`src/rtl/alu_cmd_sequencer.sv`:
```
// alu_cmd_sequencer
// Operator-side front end for the N-bit ALU. Three bouncing active-low push
// buttons are synchronised and debounced into one-cycle press events. Those
// events step a four-stage command FSM that loads operand A, then operand B,
// then lets the operator pick an opcode, and finally captures the ALU result
// and flags for display.
//
// Ports
//   clk, rst                 system clock, asynchronous active-high reset
//   sw[N-1:0]                raw operand switches, sampled on a next event
//   btn_next/btn_up/btn_down raw active-low buttons (asynchronous, bouncing)
//   alu_a, alu_b             registered operands driven to the ALU
//   alu_control[3:0]         registered opcode driven to the ALU
//   alu_result, alu_v/c/n/z  combinational ALU result and flags
//   res_q, flags_q           captured result and flags {v,c,n,z}
//   stage[1:0]               current FSM stage (0 LOAD_A .. 3 SHOW)
//   disp_val[3:0]            nibble for the result 7-seg display
//   done                     one-cycle pulse when a result is captured
module alu_cmd_sequencer #(
   parameter int N               = 4,
   parameter int DEBOUNCE_CYCLES = 500000,
   parameter int NUM_OPS         = 10
) (
   input  logic         clk,
   input  logic         rst,
   input  logic [N-1:0] sw,
   input  logic         btn_next,
   input  logic         btn_up,
   input  logic         btn_down,
   output logic [N-1:0] alu_a,
   output logic [N-1:0] alu_b,
   output logic [3:0]   alu_control,
   input  logic [N-1:0] alu_result,
   input  logic         alu_v,
   input  logic         alu_c,
   input  logic         alu_n,
   input  logic         alu_z,
   output logic [N-1:0] res_q,
   output logic [3:0]   flags_q,
   output logic [1:0]   stage,
   output logic [3:0]   disp_val,
   output logic         done
);

   localparam int CW = (DEBOUNCE_CYCLES > 1) ? $clog2(DEBOUNCE_CYCLES) : 1;
   localparam logic [CW-1:0] CNT_LAST = CW'(DEBOUNCE_CYCLES - 1);
   localparam logic [3:0]    LAST_OP  = 4'(NUM_OPS - 1);

   typedef enum logic [1:0] {
      LOAD_A = 2'd0,
      LOAD_B = 2'd1,
      SEL_OP = 2'd2,
      SHOW   = 2'd3
   } state_t;

   state_t        state;
   logic [2:0]    btn_raw;
   logic [2:0]    sync_1;
   logic [2:0]    sync_2;
   logic [2:0]    accepted;
   logic [2:0]    accepted_d;
   logic [2:0]    press;
   logic [CW-1:0] db_cnt [3];
   logic          ev_next;
   logic          ev_up;
   logic          ev_down;

   assign btn_raw = {btn_next, btn_up, btn_down};
   assign ev_next = press[2];
   assign ev_up   = press[1];
   assign ev_down = press[0];

   // Button conditioning, one lane per button. The raw level goes through a
   // two-flop synchroniser, then a counter that must see the synchronised level
   // disagree with the accepted level for DEBOUNCE_CYCLES consecutive cycles
   // before the accepted level follows it; any agreeing sample restarts the
   // count, so bounces never get through. A press is an accepted 1->0 step,
   // detected against a delayed copy so the pulse lands one edge after the
   // acceptance. Everything idles at "released" (1) out of reset, which is why
   // a button held through reset still produces exactly one press afterwards.
   always_ff @(posedge clk or posedge rst) begin
      if (rst) begin
         sync_1     <= '1;
         sync_2     <= '1;
         accepted   <= '1;
         accepted_d <= '1;
         press      <= '0;
         for (int i = 0; i < 3; i++) begin
            db_cnt[i] <= '0;
         end
      end else begin
         sync_1     <= btn_raw;
         sync_2     <= sync_1;
         accepted_d <= accepted;
         press      <= accepted_d & ~accepted;
         for (int i = 0; i < 3; i++) begin
            if (sync_2[i] == accepted[i]) begin
               db_cnt[i] <= '0;
            end else if (db_cnt[i] == CNT_LAST) begin
               accepted[i] <= sync_2[i];
               db_cnt[i]   <= '0;
            end else begin
               db_cnt[i] <= db_cnt[i] + 1'b1;
            end
         end
      end
   end

   // Command FSM. A next event always wins: it advances the stage and, in
   // SEL_OP, discards any up/down arriving in the same cycle, so the opcode is
   // frozen on the capture cycle and the ALU output being sampled has had at
   // least a full cycle to settle. Up and down together cancel out. Operands
   // and opcode survive the SHOW->LOAD_A wrap so the operator can re-run with
   // small edits.
   always_ff @(posedge clk or posedge rst) begin
      if (rst) begin
         state       <= LOAD_A;
         alu_a       <= '0;
         alu_b       <= '0;
         alu_control <= '0;
         res_q       <= '0;
         flags_q     <= '0;
         done        <= 1'b0;
      end else begin
         done <= 1'b0;
         case (state)
            LOAD_A: begin
               if (ev_next) begin
                  alu_a <= sw;
                  state <= LOAD_B;
               end
            end
            LOAD_B: begin
               if (ev_next) begin
                  alu_b <= sw;
                  state <= SEL_OP;
               end
            end
            SEL_OP: begin
               if (ev_next) begin
                  res_q   <= alu_result;
                  flags_q <= {alu_v, alu_c, alu_n, alu_z};
                  done    <= 1'b1;
                  state   <= SHOW;
               end else if (ev_up && !ev_down) begin
                  alu_control <= (alu_control == LAST_OP) ? 4'd0 : alu_control + 4'd1;
               end else if (ev_down && !ev_up) begin
                  alu_control <= (alu_control == 4'd0) ? LAST_OP : alu_control - 4'd1;
               end
            end
            SHOW: begin
               if (ev_next) begin
                  state <= LOAD_A;
               end
            end
            default: begin
               state <= LOAD_A;
            end
         endcase
      end
   end

   assign stage = state;

   // Display nibble follows what the operator is currently working on: the
   // live switches while loading operands, the opcode while selecting, and the
   // captured result once shown.
   always_comb begin
      disp_val = sw[3:0];
      case (state)
         SEL_OP:  disp_val = alu_control;
         SHOW:    disp_val = res_q[3:0];
         default: disp_val = sw[3:0];
      endcase
   end

endmodule

```
`config.mk`:
```
export PLATFORM = ihp-sg13g2
export DESIGN_NAME = alu_cmd_sequencer
export DESIGN_NICKNAME = d
export VERILOG_FILES = /design/src/rtl/alu_cmd_sequencer.sv
export SDC_FILE = /design/constraint.sdc
export NUM_CORES = 1
export LEC_CHECK = 0
export ABC_AREA = 1
export ABC_CLOCK_PERIOD_IN_PS = 2170
export BUFFER_PORTS_ARGS = -buffer_cell sg13g2_buf_4
export CAP_MARGIN = 20
export CORE_ASPECT_RATIO = 1.1
export CORE_MARGIN = 35
export CORE_UTILIZATION = 58
export CTS_CLUSTER_DIAMETER = 50
export CTS_CLUSTER_SIZE = 7
export DETAILED_ROUTE_END_ITERATION = 6
export GPL_ROUTABILITY_DRIVEN = 0
export PLACE_DENSITY = 0.92
export SLEW_MARGIN = 20
export SYNTH_ARGS = -nofsm -noshare
export SYNTH_HDL_FRONTEND = slang
export SYNTH_SLANG_ARGS = --single-unit
export TNS_END_PERCENT = 5
```
`constraint.sdc`:
```
create_clock -name clk -period 2.17 [get_ports clk]
set_input_delay 0.1085 -clock clk [delete_from_list [all_inputs] [get_ports clk]]
set_output_delay 0.1085 -clock clk [all_outputs]
set_load 0.01 [all_outputs]
```
==> impl_metrics.tcl, run 1 <==
set metrics [dict create \
    status "complete, but fails checks" \
    violations "fanout limit" \
    hold_class "flip-flop to flip-flop" \
    drtPass1Iterations 4 \
    die-area_sq_um 34000 \
    port_buffers 43 \
    layout-drive-gt1-share 0.147 \
    fin_skew_ns 0.00466 \
    antenna-diode-count 0 \
    hpwlAfterDp_mm 9.86 \
    synth_commonest_cells "dfrbpq_1, inv_1, nor2_1" \
    synth_area_leaders "dfrbpq_1, nor3_1, nor2_1, inv_1, nand2_1" \
    area_delta_synth_final_pct 18.2 \
    wire_per_inst_um 24.2 \
    intPower_uw 2960 \
    final.setup.tns_ns 0 \
    htree_levels 4 \
    syn-num-nets 455 \
    maxSlewViolCount 0 \
    rsz0062_at_grt "false" \
    antenna_found_initial 0 \
    overflow 0 \
    route.vias.total 3198 \
    timing_hold_violations_final 0 \
    drv_cap 0 \
    cts.sinks 95 \
    synth.avg_cell_area_sq_um 17.3 \
    cts_resized 0 \
    irDropWorstVdd_mv 3.61 \
    rows 30 \
    synthFlopType "dfrbpq_1" \
    final-setup-viol-count 0 \
    power_density_nw_per_um2 380 \
    synthCells 438 \
    fp.coreArea_sq_um 12400 \
    p_seq_frac 0.694 \
    tritoncts "built" \
    power.leakage_uw 0.279 \
    cp-end-kind "flip-flop" \
    clk_latency_ns 0.34 \
    place_inst 496 \
    relSlewSlack 0.867 \
    grt_first_pass_wirelength_mm 20.3 \
    synth.most_common_cell "dfrbpq_1" \
    cp_max_fo 4 \
    cts-root-buf "buf_4" \
    arrival_ns 1.97 \
    dieHeight_um 190 \
    yosys_warnings 1 \
    tightest_slew_ns 0.334 \
    syn_area_sq_um 7590 \
    max_freq_mhz 567 \
    nNetsFinal 547 \
    synth_top_area_frac 0.613 \
    p_sw_frac 0.132 \
    critPathKind "flip-flop to flip-flop" \
    grtUsageTotal 0.0517 \
    die_w_um 179 \
    first_global_vias 3252 \
    finalWorstSetupSlack_ns 0.406 \
    drc 0 \
    min_period_ns 1.76 \
    drv_fanout 1 \
    numCtsBuffers 17 \
    cts_buffer_depth 2 \
    start_util 0.614 \
    path_clk_slew_ns 0.03 \
    pre_cts_slack_ns 0.420 \
    fin_crit_sh 0.813 \
    fin_cells 529 \
    antenna_left 0 \
    route.final.wire_length_mm 12.8 \
    synth_area_leader_cell "dfrbpq_1" \
    tap_cells 0 \
    seq_area_frac_synth 0.613 \
    clkPwrFrac 0.278 \
    synth_seq_cells 95 \
    io_pins 44 \
    via_per_inst 6.05 \
    crit_required_ns 2.37 \
    p_switching_uw 448 \
    power_frac_comb 0.028 \
    p_total_uw 3410 \
    grt_max_degree 17 \
    yosys.cell_types.count 25 \
    start_kind "flip-flop" \
    first_iter_violations 152 \
    cts_setup_buffers 0 \
]
-- logic make-up (layout without fill, tap and decap cells) --
| family | Yosys count | in the layout | share of synthesized area |
|---|---|---|---|
| AND/OR/NAND/NOR | 227 | 227 | 0.261 |
| multiplexers | 11 | 11 | 0.0263 |
| AO/OA/AOI/OAI | 24 | 24 | 0.0294 |
| XOR/XNOR | 8 | 8 | 0.0153 |
| buffers and inverters | 73 | 164 | 0.0541 |
| flip-flops | 95 | 95 | 0.613 |
-- power groups by stage --
stage,clock network (uW),registers [uW],logic (uW)
floorplan,0,2390,37.7
global placement,0,2390,74.1
detailed placement,0,2390,76.9
CTS,967,2360,95.3
global route,1020,2360,104
finish,949,2360,95.5
-- worst max-delay path, stage by stage, from the launching register on --
cell	delay, ns
dfrbpq_1	0.20
nand3_1	0.13
nor3_2	0.15
nand4_1	0.21
nor3_2	0.17
nand4_1	0.21
nor3_2	0.17
nand2_1	0.11
nor2b_2	0.09
o21ai_1	0.09
nor2b_1	0.09
-- metal layers --
metal,track usage,wire (um),up-vias
Metal2,0.133,7200,1446
Metal3,0.0772,5230,58
Metal4,0.00179,382,0
Metal5,0,0,-
Metal1,-,-,1694
-- cell type report --
cell class                      count  area (sq um)
Clock buffer                       17           392
Sequential cell                    95          4650
Timing Repair Buffer               80          1030
Clock inverter                      1          5.44
Multi-Input combinational cell    270          2520
Fill cell                         494          3390
Inverter                           66           359
-- path summary, 6_finish.rpt --
path / startpoint / endpoint / cells after the start / slack [ns]
min in group asynchronous: rst / alu_a[1] / 3 / 0.21
setup / recovery: db_cnt[0] / db_cnt[17] / 10 / 0.41
setup reg to reg: db_cnt[0] / db_cnt[17] / 10 / 0.41
hold / removal: sync_1[0] / sync_2[0] / 0 / 0.19
max in group asynchronous: rst / flags_q[2] / 5 / 1.37
hold reg to reg: sync_1[0] / sync_2[0] / 0 / 0.19
-- registers in the layout, indices dropped and copies added, names as in the netlist, 4 cells and up --
register and count:
alu_a 4, alu_b 4, alu_control 4, db_cnt 57
flags_q 4, res_q 4
-- timing repair --
item                                   CTS  global route
setup endpoints to repair                0             0
hold buffers                            15             0
endpoints found under the hold margin   19             0
-- metrics by stage --
stage | instance area, sq um | hold slack, ns | utilization
after CTS | 8960 | 0.196 | 0.725
after global placement | 8320 | 0.185 | 0.673
after global routing | 8960 | 0.198 | 0.725
final | 8960 | 0.194 | 0.725
after floorplan | 7590 | 0.159 | -
after detailed placement | 8320 | 0.186 | 0.673
-- layout by cell type (no fill, tap or decap), types with 2 or more instances in the layout --
cell	instances
nor2b_2	5
nor4_1	3
nor3_2	6
nand2_1	42
nand2_2	4
and3_1	2
buf_8	16
xor2_1	5
nor3_1	55
nand4_1	8
buf_4	44
dlygate4sd3_1	15
nor2b_1	12
buf_1	21
nor2_1	63
mux2_1	11
nand3_1	21
dfrbpq_1	95
xnor2_1	3
inv_1	67
a21oi_1	5
and2_1	2
o21ai_1	18
No activity file was read; power rests on OpenSTA's default activity.
==> run 2: changes to the inputs <==
ABC_CLOCK_PERIOD_IN_PS = 1500   (was 2170)
CORE_UTILIZATION = 52   (was 58)
PLACE_DENSITY = 0.87   (was 0.92)
clock period = 1.5 ns   (was 2.17 ns; I/O delays follow)
==> impl_metrics.tcl, run 2 (synthesis results as in run 1) <==
set metrics [dict create \
    top_layer "Metal5" \
    clk_latency_ns 0.33 \
    crit_slowest_cell "dfrbpq_1" \
    min_period_ns 1.58 \
    fin_skew_ns 0.00565 \
    place_inst 515 \
    start_util 0.547 \
    layout-drive-gt1-share 0.197 \
    dr_wl_metal3_mm 5.54 \
    port_buffers 43 \
    path_cells "nand3_1, nor2b_2, nand2_2, nor2b_2, nand3_1, nor2b_2, nand2_2, nor2_2, nand3_1, nor3_2, buf_2, and2_2, nor2_2, nor3_2" \
    cp-end-kind "flip-flop" \
    cts-root-buf "buf_4" \
    pre_cts_slack_ns -0.0720 \
    fp.coreArea_sq_um 13900 \
    fin_crit_sh 1.05 \
    routed-wl-metal4_um 574 \
    nNetsFinal 601 \
    antenna_found_initial 0 \
    cts_buffer_depth 2 \
    route.final.wire_length_mm 14.4 \
    wirelength_metal2_mm 8.25 \
    arrival_ns 1.78 \
    overflow 0 \
    hold_ws_ns 0.199 \
    irDropWorstVdd_mv 5.76 \
    first_iter_violations 199 \
    power_density_nw_per_um2 522 \
    r2r-start "db_cnt[38]" \
    hpwlAfterDp_mm 9.99 \
    final.setup.tns_ns -0.321 \
    relSlewSlack 0.878 \
    finalWorstSetupSlack_ns -0.0770 \
    antenna_left 0 \
    htree_levels 4 \
    start_kind "flip-flop" \
    timing_hold_violations_final 0 \
    numCtsBuffers 17 \
    cts.sinks 95 \
    grt_max_degree 17 \
    via_per_inst 6.13 \
    cp_max_fo 3 \
    cp-endpoint "db_cnt[54]" \
    route.vias.total 3574 \
    crit_required_ns 1.70 \
    die-area_sq_um 36400 \
    area_delta_synth_final_pct 25.5 \
    violations "fanout limit, setup timing" \
    rsz0062_at_grt "true" \
    fin_cells 583 \
    critPathKind "flip-flop to flip-flop" \
    dieHeight_um 197 \
    max_freq_mhz 634 \
    grtUsageTotal 0.0535 \
    io_pins 44 \
    crit_path_start "db_cnt[38]" \
    r2r_slack_ns -0.08 \
    hold_class "flip-flop to flip-flop" \
    mostFrequentLayoutCells "dfrbpq_1, buf_1, inv_1, nor2_1, nor3_1" \
    path_clk_slew_ns 0.03 \
    largest_reg_flops 57 \
    status "complete, but fails checks" \
    regMostFlops "db_cnt" \
    rows 32 \
    reg2reg_to "db_cnt[54]" \
    drtPass1Iterations 4 \
    drv_fanout 1 \
    drc 0 \
    final-setup-viol-count 8 \
    grt_first_pass_wirelength_mm 22.7 \
    antenna-diode-count 0 \
    die_w_um 185 \
    reg2regPathDepth 14 \
    p_total_uw 4970 \
    cpPeakStageDelay_ns 0.19 \
    wire_per_inst_um 24.6 \
    tritoncts "built" \
    first_global_vias 3458 \
    drv_cap 0 \
    final_common_cell "dfrbpq_1" \
    tap_cells 0 \
    power.leakage_uw 0.342 \
    tightest_slew_ns 0.306 \
    maxSlewViolCount 0 \
]
run 2: cell types whose count changed in the layout (fill, tap and decap cells not counted), sizes merged:
cell / change
buf: +53
dlygate4sd3: +1
run 2: worst min path at each step:
stage	depth (start not counted)	slack (ns)	end	from
finish	0	0.20	sync_2[1]	sync_1[1]
global route	3	0.19	sync_1[0]	btn_down
CTS	0	0.20	sync_2[1]	sync_1[1]
detailed placement	0	0.19	sync_2[1]	sync_1[1]
global placement	0	0.18	sync_2[0]	sync_1[0]
floorplan	1	0.13	sync_1[0]	btn_down
run 2: through the flow:
step	instance area (sq um)	utilization
final	9520	0.686
after global routing	9520	0.686
after CTS	9420	0.679
after detailed placement	8480	0.611
after global placement	8480	0.611
after floorplan	7590	-
run 2: critical path: cells and delay by family (launching register included):
kind | cells | cell delay (ns)
AND/OR/NAND/NOR | 13 | 1.15
flip-flops | 1 | 0.19
buffers and inverters | 1 | 0.11
run 2: layout make-up:
cell class	count	area (sq um)
flip-flops and latches	95	4660
fillers	605	4350
multi-input cells	270	2630
repair buffers	134	1460
clock buffers	17	392
inverters	66	377
clock inverters	1	5.44
run 2: routing by layer:
| layer | global-route usage | vias up |
|---|---|---|
| Metal2 | 0.140 | 1666 |
| Metal5 | 0 | - |
| Metal4 | 0.00511 | 2 |
| Metal3 | 0.0756 | 113 |
| Metal1 | - | 1793 |
run 2: timing repair:
| action | in CTS | in global routing |
|---|---|---|
| setup buffers | 34 | 4 |
| pin swaps | 9 | 13 |
| hold endpoints to repair | 23 | 0 |
| hold buffers | 16 | 0 |
| resized for setup | 15 | 24 |
| endpoints found under the setup margin | 6 | 22 |
run 2: report_power, final:
group	internal, uW	switching [uW]
Sequential	3410	9.48
Combinational	69.4	80.1
Clock	806	591
Total	4290	681
